**src/rtl/sms_trl_pkg.sv**
```systemverilog
// Shared types and constants for the open-collector bus receive channels.
package sms_trl_pkg;

    localparam int unsigned FILTER_LEN_DEF = 3;
    localparam int unsigned CNT_W          = 4;
    localparam logic [CNT_W-1:0] CNT_MAX   = '1;

    typedef enum logic [1:0] {
        ST_STABLE_LO,
        ST_QUAL_RISE,
        ST_STABLE_HI,
        ST_QUAL_FALL
    } trl_state_e;

endpackage

```
**src/rtl/sms_trl_channel.sv**
```systemverilog
// One bus receive channel: pull-up resolution, two-flop synchronizer,
// qualify FSM with saturating counter, edge pulses and a sticky held flag.
module sms_trl_channel
    import sms_trl_pkg::*;
#(
    parameter int unsigned FILTER_LEN = FILTER_LEN_DEF
) (
    input  logic clk,
    input  logic reset_n,
    input  logic i_bus,
    input  logic i_clear,
    output logic o_level,
    output logic o_rise,
    output logic o_fall,
    output logic o_held
);

    localparam logic [CNT_W-1:0] FILT = CNT_W'(FILTER_LEN);

    logic             w_res;
    logic             r_sync1, r_sync2;
    trl_state_e       r_state, w_state_nxt;
    logic [CNT_W-1:0] r_cnt, w_cnt_nxt, w_cnt_inc;
    logic             r_level, w_level_nxt;
    logic             r_rise, w_rise_nxt;
    logic             r_fall, w_fall_nxt;
    logic             r_held, w_held_nxt;

    // A released line (z) reads as the pull-up level; an unknown level reads as driven low.
    always_comb begin
        if (i_bus === 1'b1)      w_res = 1'b1;
        else if (i_bus === 1'b0) w_res = 1'b0;
        else                     w_res = (i_bus !== 1'bx);
    end

    // NOTE: sequential state uses non-blocking assignments so every flop samples pre-edge values.
    always_ff @(posedge clk or negedge reset_n) begin
        if (!reset_n) begin
            r_sync1 <= 1'b1;
            r_sync2 <= 1'b1;
        end else begin
            r_sync1 <= w_res;
            r_sync2 <= r_sync1;
        end
    end

    assign w_cnt_inc = (r_cnt == CNT_MAX) ? r_cnt : r_cnt + 1'b1;

    // NOTE: every output of this block gets a default first, so no path can infer a latch.
    always_comb begin
        w_state_nxt = r_state;
        w_cnt_nxt   = r_cnt;
        w_level_nxt = r_level;
        w_rise_nxt  = 1'b0;
        w_fall_nxt  = 1'b0;
        case (r_state)
            ST_STABLE_LO: if (r_sync2) begin
                if (FILTER_LEN == 1) begin
                    w_state_nxt = ST_STABLE_HI;
                    w_level_nxt = 1'b1;
                    w_rise_nxt  = 1'b1;
                    w_cnt_nxt   = '0;
                end else begin
                    w_state_nxt = ST_QUAL_RISE;
                    w_cnt_nxt   = CNT_W'(1);
                end
            end
            ST_QUAL_RISE: if (!r_sync2) begin
                w_state_nxt = ST_STABLE_LO;
                w_cnt_nxt   = '0;
            end else if (w_cnt_inc == FILT) begin
                w_state_nxt = ST_STABLE_HI;
                w_level_nxt = 1'b1;
                w_rise_nxt  = 1'b1;
                w_cnt_nxt   = '0;
            end else begin
                w_cnt_nxt   = w_cnt_inc;
            end
            ST_STABLE_HI: if (!r_sync2) begin
                if (FILTER_LEN == 1) begin
                    w_state_nxt = ST_STABLE_LO;
                    w_level_nxt = 1'b0;
                    w_fall_nxt  = 1'b1;
                    w_cnt_nxt   = '0;
                end else begin
                    w_state_nxt = ST_QUAL_FALL;
                    w_cnt_nxt   = CNT_W'(1);
                end
            end
            ST_QUAL_FALL: if (r_sync2) begin
                w_state_nxt = ST_STABLE_HI;
                w_cnt_nxt   = '0;
            end else if (w_cnt_inc == FILT) begin
                w_state_nxt = ST_STABLE_LO;
                w_level_nxt = 1'b0;
                w_fall_nxt  = 1'b1;
                w_cnt_nxt   = '0;
            end else begin
                w_cnt_nxt   = w_cnt_inc;
            end
            default: begin
                w_state_nxt = ST_STABLE_HI;
                w_cnt_nxt   = '0;
            end
        endcase
    end

    // Clear is ignored while rise is showing, and a new set always beats clear.
    assign w_held_nxt = w_rise_nxt | (r_held & ~(i_clear & ~r_rise));

    always_ff @(posedge clk or negedge reset_n) begin
        if (!reset_n) begin
            r_state <= ST_STABLE_HI;
            r_cnt   <= '0;
            r_level <= 1'b1;
            r_rise  <= 1'b0;
            r_fall  <= 1'b0;
            r_held  <= 1'b0;
        end else begin
            r_state <= w_state_nxt;
            r_cnt   <= w_cnt_nxt;
            r_level <= w_level_nxt;
            r_rise  <= w_rise_nxt;
            r_fall  <= w_fall_nxt;
            r_held  <= w_held_nxt;
        end
    end

    assign o_level = r_level;
    assign o_rise  = r_rise;
    assign o_fall  = r_fall;
    assign o_held  = r_held;

endmodule

```
**src/rtl/sms_card_trl.sv**
```systemverilog
// Multi-channel open-collector bus receiver card: one independent
// filtered channel per bus line.
module sms_card_trl
    import sms_trl_pkg::*;
#(
    parameter int unsigned CHANNELS   = 4,
    parameter int unsigned FILTER_LEN = FILTER_LEN_DEF
) (
    input  logic                clk,
    input  logic                reset_n,
    input  logic [CHANNELS-1:0] bus_in,
    input  logic [CHANNELS-1:0] clear,
    output logic [CHANNELS-1:0] level,
    output logic [CHANNELS-1:0] rise,
    output logic [CHANNELS-1:0] fall,
    output logic [CHANNELS-1:0] held
);

    for (genvar g = 0; g < CHANNELS; g++) begin : g_ch
        sms_trl_channel #(
            .FILTER_LEN (FILTER_LEN)
        ) u_channel (
            .clk     (clk),
            .reset_n (reset_n),
            .i_bus   (bus_in[g]),
            .i_clear (clear[g]),
            .o_level (level[g]),
            .o_rise  (rise[g]),
            .o_fall  (fall[g]),
            .o_held  (held[g])
        );
    end

endmodule

```
**config.mk**
```make
export PLATFORM = ihp-sg13g2
export DESIGN_NAME = sms_card_trl
export DESIGN_NICKNAME = d
export VERILOG_FILES = /design/src/rtl/sms_trl_pkg.sv /design/src/rtl/sms_trl_channel.sv /design/src/rtl/sms_card_trl.sv
export SDC_FILE = /design/constraint.sdc
export NUM_CORES = 1
export LEC_CHECK = 0
export ABC_AREA = 1
export BUFFER_PORTS_ARGS = -buffer_cell sg13g2_buf_2
export CORE_ASPECT_RATIO = 1.4
export CORE_MARGIN = 20
export CORE_UTILIZATION = 61
export DETAILED_ROUTE_END_ITERATION = 10
export PLACE_DENSITY = 0.86
export SLEW_MARGIN = 10
export SYNTH_ARGS = -nofsm -noshare
export SYNTH_HDL_FRONTEND = slang
export SYNTH_HIERARCHICAL = 1
export SYNTH_SLANG_ARGS = --single-unit
export TNS_END_PERCENT = 1
```
**constraint.sdc**
```tcl
create_clock -name clk -period 2.35 [get_ports clk]
set_clock_uncertainty 0.2 [all_clocks]
set_input_delay 0.3525 -clock clk [delete_from_list [all_inputs] [get_ports clk]]
set_output_delay 0.3525 -clock clk [all_outputs]
set_load 0.02 [all_outputs]
```
==> run summary, run 1 <==
The run finished with clean final reports. The max-capacitance violation count came out at 0. After detailed routing, the number of remaining DRC violations is 0. The number of global-route vias before repair came out at 1450. The core region is between 6000 and 7000 um2. The post-synthesis sequential element count is between 40 and 50. The count of buffers from port buffering came out at 25.

The unique cell type count in the Yosys netlist came out at 18. The post-cts repair resize count is 0. After detailed routing, the Metal4 layer carries 177 um of wire. Tracing the worst setup path back leads to its startpoint at g_ch[3].u_channel/o_level. The area of the die came out at 14400 um2.

The leakage power is 133.5 nW. The final setup TNS came out at 0 ns. For this block, the via count after detailed routing is 1509. The relative area change from synthesis to final layout came out at 12.01%. The post-route clock period utilization came out at 47.01%. The largest voltage drop on the vdd net is 9.140 mV. The headroom to the max-slew limit came out at 91.65%. TritonCTS built the clock tree. The count of final hold-check violations is 0.

The signal on the critical path passes through inv_1, buf_2. The final wirelength is 5162 um. The clock reaches the later pin of the worst-skew pair after 0.22 ns. The worst reg2reg path startpoint is g_ch[0].u_channel/r_state[0]. For this run, the slowest stage of the critical path takes 0.17 ns. The area after detailed placement came out at 4153 um2. The fmax came out at 905.2 MHz. The max-slew violation count was 0. The data required time at the worst endpoint came out at 1.80 ns. The post-cts hold buffer count is 3.

The number of cells on the worst reg-to-reg path is 6. Once layout is done, the placed cells without fillers occupy 4333 um2. The number of nets in the layout is 289. The count of cells along the worst hold path is 0. The worst path needs 1.105 ns of the cycle, external delays included. Measured along the y axis, the die boundary spans between 100 and 150 um. The worst setup path is captured at an output pin. The initial antenna violation count came to 0. The repair_antennas step left the layout with diodes totalling 0. The boundary pin count came out at 26. The summed instance area of the synthesized netlist is just under 4000 um2. The half-perimeter wire length after detailed placement came out at just over 4000 um. The horizontal die dimension is 107.3 um.

The overall power after layout came out at roughly 0.0022 W. The final antenna-violating net count is 0. The worst-case hold path end point is g_ch[0].u_channel/r_sync2.

The kind of cell with the highest combined delay along the critical path is flip-flops. The kind of critical path is reg2out. The mean instance size in the synthesized netlist came out at around 17 um2. Among all stages on the critical path, the largest delay is contributed by dfrbpq_1. Clock tree synthesis found a total of 48 sinks. The worst hold path belongs to the class reg2reg. For this run, the leading register cell type out of synthesis is dfrbpq_1.

The number of detailed-route iterations in the first pass came out at 4. Once the floorplan was initialized, standard cells occupied 63.91% of the core. In this run the critical register-to-register path is captured at g_ch[0].u_channel/r_cnt[0]. In this run the deepest clock path goes through 2 buffers. The post-detailed-route via-to-cell ratio is around 5.4.

After detailed routing, the average wire length per cell comes to 18.64 um. Of all nets on the critical path, the largest fanout is 2. The library cell used as clock root buffer is buf_4.

Setup repair after global routing left no endpoint under its margin. The proportion of layout cells with a drive suffix above 1 is 20.22%. The global placer's final weighted congestion is 0.4973.

The number of well taps came out at 0. The routed design uses 1973 um of Metal3 wire. The worst setup path is launched from a register. The net count after synthesis came out at 242. The most common cell in the synthesized netlist is dfrbpq_1. Synthesis handed over a netlist of about 230 instances. The number of cell rows came out at 24.

The wire length the detailed router placed on Metal2 is 3012 um. The slew of the pin with the lowest slew margin is around 0.21 ns. The signal arrival time at the worst endpoint came out at approximately 0.55 ns. The slack of the worst reg-to-reg path is 1.30 ns. The share of the synthesized area in the top cell type is 60.79%. The maximum level of the CTS H-tree came out at 3. The number of setup buffers added after CTS is 0.

Summed over all instances, the cell type with the most area after synthesis is dfrbpq_1. Power spread over the standard cell area amounts to 518.4 nW/um2. The post-CTS clock slew at the launch and capture registers of the worst setup and hold paths came out at 0.04 ns. After synthesis, the cell types taking the most area are dfrbpq_1 61%, nand2_1 7.3%, inv_1 4.9%. The number of CTS-inserted buffers came out at 9. The first routing iteration left 93 violations. The total setup violations reported at the end of the flow came out at 0. The first-pass GRT wire length is 8402 um. Global routing consumed, over all layers together, 5.388% of the routing resources. The largest net degree at the start of global routing came out at 9. In this run the most critical hold path is launched from g_ch[0].u_channel/r_sync1.

The count of warnings emitted by yosys came out at 7. The remaining global-route overflow came out at 0. The number of buffers and inverters on the critical path is 2. The number of max-fanout violations in the final report came to 0.

By count the netlist is led by 48 x dfrbpq_1, 39 x nand2_1, 35 x inv_1, 21 x nor2_1, 20 x o21ai_1. The sequential fraction of the synthesis area is between 60% and 70%.
[sequential cells by signal, summed over array words and instances, names as in the netlist]
register and cells:
g_ch.u_channel/r_sync2 4, g_ch.u_channel/r_state 8, g_ch.u_channel/r_sync1 4, g_ch.u_channel/o_held 4, g_ch.u_channel/o_level 4, g_ch.u_channel/o_fall 4
g_ch.u_channel/r_cnt 16, g_ch.u_channel/o_rise 4
[per-stage QoR]
stage / util [%] / hold WS, ns / instances / worst slack [ns]
final: 71.58 / 0.008058 / 277 / 1.245
after global routing: 71.58 / 0.009408 / 277 / 1.194
after CTS: 71.58 / 0.01031 / 277 / 1.220
after detailed placement: 68.62 / -0.01468 / 265 / 1.081
after global placement: 68.62 / -0.01592 / 265 / 1.110
after floorplan: - / -0.01642 / 232 / 1.448
[area by class of cell]
cell class              instances  area (um2)
inverters                      39       230.4
repair buffers                 36       333.9
clock buffers                   9       130.6
flip-flops and latches         48        2351
multi-input cells             145        1286
fillers                       272        1720
[worst max path at each step]
stage	endpoint	slack (ns)	depth (start not counted)
6_report	level[3]	1.25	2
5_1_grt	level[3]	1.19	2
4_1_cts	level[3]	1.22	2
3_5_place_dp	g_ch[0].u_channel/r_state[1]	1.08	3
3_3_place_gp	g_ch[0].u_channel/r_cnt[3]	1.11	3
2_1_floorplan	g_ch[0].u_channel/r_cnt[0]	1.45	6
[power by group]
part	internal, W	total (W)	switching [W]
clock	0.000141	0.000297	0.000156
sequential	0.00136	0.00147	0.000104
combinational	0.000210	0.000483	0.000273
total	0.00171	0.00225	0.000534
[logic make-up (layout without fill, tap and decap cells)]
family	after synthesis	after routing	share of synthesized area (%)
simple gates	112	112	24.39
flops	48	48	60.79
buf+inv	39	84	5.957
compound gates	27	27	6.614
xor+xnor	6	6	2.251
[metal layers]
metal	GRT usage [%]	vias up	share of wire (%)
Metal3	7.167	26	38
Metal2	15.32	639	58
Metal4	0	0	3.4
Metal1	-	844	-
Metal5	0	-	0
[layout by cell type (no fill, tap or decap), drive strengths merged]
| master | Yosys | final |
|---|---|---|
| a21o | 3 | 3 |
| nor3 | 3 | 3 |
| nand2 | 44 | 44 |
| buf | 0 | 42 |
| dlygate4sd3 | 0 | 3 |
| inv | 39 | 39 |
| nand2b | 7 | 7 |
| nand3 | 14 | 14 |
| xnor2 | 2 | 2 |
| a21oi | 4 | 4 |
| xor2 | 4 | 4 |
| nor2 | 32 | 32 |
| o21ai | 20 | 20 |
| dfrbpq | 48 | 48 |
| nor2b | 12 | 12 |
Power figures use the tool's default switching activity.
==> run 2, diff against run 1 <==
--- a/config.mk
+++ b/config.mk
@@ -9,9 +9,9 @@
 export BUFFER_PORTS_ARGS = -buffer_cell sg13g2_buf_2
 export CORE_ASPECT_RATIO = 1.4
 export CORE_MARGIN = 20
-export CORE_UTILIZATION = 61
+export CORE_UTILIZATION = 51
 export DETAILED_ROUTE_END_ITERATION = 10
-export PLACE_DENSITY = 0.86
+export PLACE_DENSITY = 0.77
 export SLEW_MARGIN = 10
 export SYNTH_ARGS = -nofsm -noshare
 export SYNTH_HDL_FRONTEND = slang
==> constraint.sdc (replaced) <==
create_clock -name clk -period 1.01 [get_ports clk]
set_clock_uncertainty 0.2 [all_clocks]
set_input_delay 0.1515 -clock clk [delete_from_list [all_inputs] [get_ports clk]]
set_output_delay 0.1515 -clock clk [all_outputs]
set_load 0.02 [all_outputs]
==> run summary, run 2 (synthesized netlist as in run 1, its figures left out) <==
For this design, the sink count on the clock tree is 48. The worst setup path is of the reg2reg kind. The clock period minus worst slack is 1.001 ns. The number of cell rows is 26. The flow ran to the end, and the final reports show no timing, DRC or antenna violations. The number of global-route vias before repair came to around 1.5k. Data on the critical path is required at its endpoint by 0.93 ns. The power density relative to cell area is about 1200 nW/um2. The headroom to the max-slew limit came out at 92.23%.

The slew of the pin with the lowest slew margin is 0.1947 ns. The library cell used most frequently in the layout, excluding fill and tap cells, is dfrbpq_1. The core region is 7218 um2.

Entering global routing, the biggest net connects 9 pins. In the global route stage, overall resource usage came out at 4.881%. The largest register by flop count is g_ch.u_channel/r_cnt. The first global-routing pass estimated ~8500 um of wire. The initial DRC count came out at 119. The count of final hold-check violations came out at 0.

The number of detailed-route iterations in the first pass came out at 4. Dividing the detail-routed wire length by the instance count gives 18.92 um. The total overflow left after global routing is 0. The post-detailed-route via-to-cell ratio is ~5.4.

The finished layout cell area is 4696 um2. Across all register-to-register paths, the minimum setup slack is 0.009 ns. The routed design has 5637 um of wire. The initial antenna violation count is 0. The area after detailed placement is approximately 4200 um2.

The congestion estimate from routability-driven global placement came to 0.4826. The area of the die came out at ~16000 um2. The horizontal die dimension is approximately 110 um. The largest registers in the layout are g_ch.u_channel/r_cnt: 16 flops, g_ch.u_channel/r_state: 8 flops. The proportion of layout cells with a drive suffix above 1 is a little under a third. At the later pin of the worst-skew pair, clock insertion delay measures 0.23 ns.

The max-slew violation count came to 0. The cell sitting at the root of the clock tree is a buf_4. Summing over every cut layer, the via total after detailed routing is around 1.6k.

TritonCTS built the clock tree. The critical path startpoint category is a register. In this run the worst path has a maximum fanout of 3. The number of fill cells is roughly 360. The number of CTS-inserted buffers is 9.

After the flow finishes, the layout carries non-filler instances totaling 298. The type of the most critical hold path is reg2reg. The number of diodes added for antenna fixing came out at 0. The largest voltage drop on the vdd net is 11.47 mV. The boundary pin count is 26. The number of max-fanout violations in the final report is 0.

The leakage power came out at 185.3 nW. The relative area change from synthesis to final layout is 21.39%. The number of nets in the layout came out at 310. The total setup violations reported at the end of the flow came out at 0. Once the floorplan was initialized, standard cells occupied roughly 54% of the core. The count of buffers from port buffering came out at 25. The signal arrival time at the worst endpoint is 0.92 ns. The number of buffers on the longest clock path is 2.

The number of remaining DRC errors is 0. The number of flip-flops in the largest register came out at 16. The maximum level of the CTS H-tree came out at 3.

The count of placed standard cells including taps is 270. Setup repair after global routing could not meet its margin everywhere. STA classifies the critical path endpoint as a register. The chip height is 143.0 um. After legalization and detailed placement, the total HPWL measured 3998 um.

The detail route stage leaves a number of antenna-violating nets equal to 0. In the finished design, the share of the clock period the worst path needs comes to ~99%. The number of well taps came out at 0. The post-CTS clock slew at the launch and capture registers of the worst setup and hold paths is 0.05 ns.

The fmax is 998.7 MHz. The max-capacitance violation count is 0. The top cell types in the final layout, fill and taps aside, are 36 x dfrbpq_1, 34 x inv_1, 33 x nand2_1, 31 x buf_2, 20 x o21ai_1.
run 2: cell types whose count changed in the layout (fill, tap and decap cells not counted), sizes merged:
cell	previous run	this run
buf	42	57
dlygate4sd3	3	9
run 2: per-stage QoR:
step           setup TNS, ns  utilization [%]  hold WS (ns)  total power [W]  setup slack (ns)
2_1_floorplan              0                -      -0.01642         0.004239            0.1077
3_3_place_gp               0            58.85      -0.01539         0.004547           0.04439
3_5_place_dp               0            58.85      -0.01290         0.004583           0.01373
4_1_cts                    0            62.85      0.002494         0.005314          0.004692
5_1_grt              -0.3368            65.06      0.004862         0.005721          -0.04572
6_report                   0            65.06     0.0007784         0.005428          0.008748
run 2: timing repair:
item                                    in CTS  in global routing
gates resized for setup                      2                 25
hold buffers                                 9                  0
endpoints found under the setup margin       1                 21
setup buffers                                0                 10
hold endpoints to repair                     9                  0
cloned                                       0                  0
pin swaps                                    1                  9
run 2: layout make-up:
| cell class | instances | area, um2 | area share (%) |
|---|---|---|---|
| clock buffers | 9 | 130.6 | 2.782 |
| inverters | 39 | 232.2 | 4.946 |
| multi-input cells | 145 | 1344 | 28.63 |
| flip-flops and latches | 48 | 2373 | 50.54 |
| repair buffers | 57 | 615.1 | 13.10 |
run 2: critical path, stage by stage, from the launching register on:
cell and delay (ns):
dfrbpq_2 0.20, nor2_2 0.05, nand3_1 0.12, buf_4 0.12, nor2_2 0.08, buf_1 0.09, nor2b_1 0.03
run 2: final timing paths:
path / from / to / cells past startpoint
setup / recovery: g_ch[2].u_channel/r_cnt[2] / g_ch[2].u_channel/r_state[0] / 6
hold / removal: g_ch[1].u_channel/r_sync1 / g_ch[1].u_channel/r_sync2 / 0
setup reg to reg: g_ch[2].u_channel/r_cnt[2] / g_ch[2].u_channel/r_state[0] / 6
hold reg to reg: g_ch[1].u_channel/r_sync1 / g_ch[1].u_channel/r_sync2 / 0
max in group asynchronous: reset_n / g_ch[1].u_channel/o_held / 4
min in group asynchronous: reset_n / g_ch[3].u_channel/r_sync1 / 2
run 2: power by group:
| group | internal (W) | total (W) | switching, W |
|---|---|---|---|
| Clock | 0.000327 | 0.000705 | 0.000378 |
| Sequential | 0.00320 | 0.00343 | 0.000224 |
| Combinational | 0.000582 | 0.00130 | 0.000715 |
run 2: metal layers:
metal,vias to the layer above,share of wire (%),track usage (%),wire length (um)
Metal5,-,0,0,0
Metal1,888,-,-,-
Metal3,34,38,6.845,2165
Metal4,0,2.5,0.05995,140
Metal2,692,59,13.46,3331
==> run 3, diff against run 2 <==
--- a/config.mk
+++ b/config.mk
@@ -8,7 +8,7 @@
 export ABC_AREA = 1
 export BUFFER_PORTS_ARGS = -buffer_cell sg13g2_buf_2
 export CORE_ASPECT_RATIO = 1.4
-export CORE_MARGIN = 20
+export CORE_MARGIN = 25
 export CORE_UTILIZATION = 51
 export DETAILED_ROUTE_END_ITERATION = 10
 export PLACE_DENSITY = 0.77
@@ -17,4 +17,4 @@
 export SYNTH_HDL_FRONTEND = slang
 export SYNTH_HIERARCHICAL = 1
 export SYNTH_SLANG_ARGS = --single-unit
-export TNS_END_PERCENT = 1
+export TNS_END_PERCENT = 5
==> run summary, run 3 (synthesized netlist as in run 1, its figures left out) <==
Static timing analysis puts the maximum clock frequency at 991.8 MHz. The flow ran to the end, but the final reports show violations. The first global-routing pass estimated 9367 um of wire. The headroom to the max-slew limit is 91.68%. The total setup violations reported at the end of the flow is 0. The first detailed-routing pass ran for 4 iterations.

The count of nets left with antenna violations once routing finished came out at 0. The design received a total of 0 well taps at floorplan. The data required time at the worst endpoint is about 0.91 ns. The congestion estimate from routability-driven global placement came to approximately 0.52. The chip height is 153.0 um.

The number of buffers on the longest clock path came out at 2. The count of final hold-check violations was 1. The number of global-route vias before repair was 1582. The number of cell rows is 26. The overall via count from detail_route came out at ~1.5k. The register with the most flip-flops in the layout has 16 of them.

At the pin with the least slew margin, the transition time is 0.2085 ns. The largest register by flop count is g_ch.u_channel/r_cnt. For this design the top-level I/O count stands at 26. The half-perimeter wire length after detailed placement came out at 4285 um.

The clock period minus worst slack is slightly above 1 ns. The total core area is 7171 um2. The post-CTS clock slew at the launch and capture registers of the worst setup and hold paths came out at 0.04 ns. The number of max-fanout violations in the final report is 0. STA classifies the critical path endpoint as a register. The number of placed instances, taps included, is 273. The maximum level of the CTS H-tree is 3. The number of clock buffers added by TritonCTS is 9. At the later pin of the worst-skew pair, clock insertion delay measures between 0.2 and 0.25 ns.

The worst slack on hold paths is -0.0005333 ns. The max-capacitance violation count is 0. The library cells used most frequently in the layout, excluding fill and tap cells, are 38 x nand2_1, 36 x dfrbpq_1, 34 x inv_1, 28 x buf_2, 20 x o21ai_1. The number of nets in the layout is between 300 and 400. Leaving out fill and tap cells, the most frequent cell in the layout is nand2_1. Once layout is complete, the cells apart from fillers number 293. The critical path is of the reg2reg type. TritonCTS built the clock tree. The initial core utilization came out at 53.95%. In the global route stage, overall resource usage came out at 4.415%. The area after detailed placement came out at 4277 um2.

The delay of the slowest critical-path stage is roughly 0.20 ns. The largest net degree at the start of global routing is 9. The leakage power came out at 185.8 nW.

The library cell used as clock root buffer is buf_4. The number of remaining DRC errors is 0. For the worst setup path, the data arrival time is 0.91 ns.

With fillers left out, the area of the finished cells amounts to 4638 um2. The initial DRC count is 91. The initial antenna violation count is 0.

The count of buffers from port buffering is 25. The area of the die came out at about 19000 um2. The largest voltage drop on the vdd net is approximately 7.8 mV. The proportion of layout cells with a drive suffix above 1 is 28.33%. The power density relative to cell area is between 1000 and 1500 nW/um2. The relative area change from synthesis to final layout is 19.89%.

The type of the most critical hold path is reg2reg. The end-of-flow core utilization came out at 64.68%. The critical path startpoint category is a register. The routed design has 5749 um of wire. Of all nets on the critical path, the largest fanout is 3. The number of diodes added for antenna fixing came out at 0. The critical-path cell with the highest stage delay is dfrbpq_2. In the final layout, the registers with the most flip-flops are g_ch.u_channel/r_cnt: 16 flops, g_ch.u_channel/r_state: 8 flops.

After global routing the overflow that remains totals 0. The post-detailed-route via-to-cell ratio is 5.273. The number of clock sinks seen by CTS is 48. Traced cell by cell, the critical path runs through inv_1, nand3_1, nand2_1, nand2_1, nor2_1, nor2b_1, nor2b_1. The horizontal die dimension is 123.6 um.

The max-slew violation count came out at 0. In the finished design, the share of the clock period the worst path needs comes to 99.83%. The checks that failed: negative hold slack. The routed length per instance came out at 19.62 um. Setup repair after global routing could not meet its margin everywhere.
run 3: changes by cell type in the layout (fill, tap and decap cells not counted), sizes merged:
cell,previous run,this run
buf,57,52
run 3: what timing repair did:
| action | in CTS | in global routing |
|---|---|---|
| pin swaps | 0 | 1 |
| setup buffers | 1 | 1 |
| endpoints found under the setup margin | 2 | 20 |
| hold buffers | 9 | 0 |
| resized for setup | 0 | 22 |
| endpoints found under the hold margin | 11 | 0 |
run 3: power by group:
part	internal [W]	switching [W]	total, W
clock	0.000327	0.000375	0.000702
sequential	0.00320	0.000227	0.00342
combinational	0.000560	0.000675	0.00123
total	0.00408	0.00128	0.00536
run 3: area by class of cell:
type | count | area (um2)
fill | 360 | 2533
inverter | 39 | 232.2
multi-input combinational | 145 | 1319
clock buffer | 9 | 130.6
timing repair buffer | 52 | 582.4
sequential | 48 | 2373
run 3: final timing paths:
| path | slack, ns | depth (start not counted) | end | from |
|---|---|---|---|---|
| setup / recovery | 0.002 | 7 | g_ch[2].u_channel/r_cnt[0] | g_ch[2].u_channel/r_state[1] |
| hold / removal | -0.0005 | 0 | g_ch[2].u_channel/r_sync2 | g_ch[2].u_channel/r_sync1 |
| setup reg to reg | 0.002 | 7 | g_ch[2].u_channel/r_cnt[0] | g_ch[2].u_channel/r_state[1] |
| hold reg to reg | -0.0005 | 0 | g_ch[2].u_channel/r_sync2 | g_ch[2].u_channel/r_sync1 |
| max in group asynchronous | 0.19 | 2 | g_ch[3].u_channel/r_cnt[2] | reset_n |
| min in group asynchronous | 0.04 | 2 | g_ch[2].u_channel/r_cnt[2] | reset_n |
run 3: worst max-delay path: cells and delay by family (launching register included):
kind	cells	cell delay, ns
buffers and inverters	1	0.05
and+or+nand+nor	6	0.44
DFF	1	0.20
run 3: through the flow:
| step | power (W) | setup TNS, ns | setup WS (ns) |
|---|---|---|---|
| after floorplan | 0.004239 | 0 | 0.1077 |
| after global placement | 0.004563 | 0 | 0.03055 |
| after detailed placement | 0.004600 | 0 | 0.01214 |
| after CTS | 0.005332 | 0 | 0.007353 |
| after global routing | 0.005666 | -0.2705 | -0.04720 |
| final | 0.005359 | 0 | 0.001750 |
run 3: routing by layer:
metal / track usage (%) / part of all wire [%] / wire, um
Metal2: 12.36 / 61 / 3485
Metal3: 6.047 / 39 / 2216
Metal4: 0 / 0.82 / 47
Metal5: 0 / 0 / 0
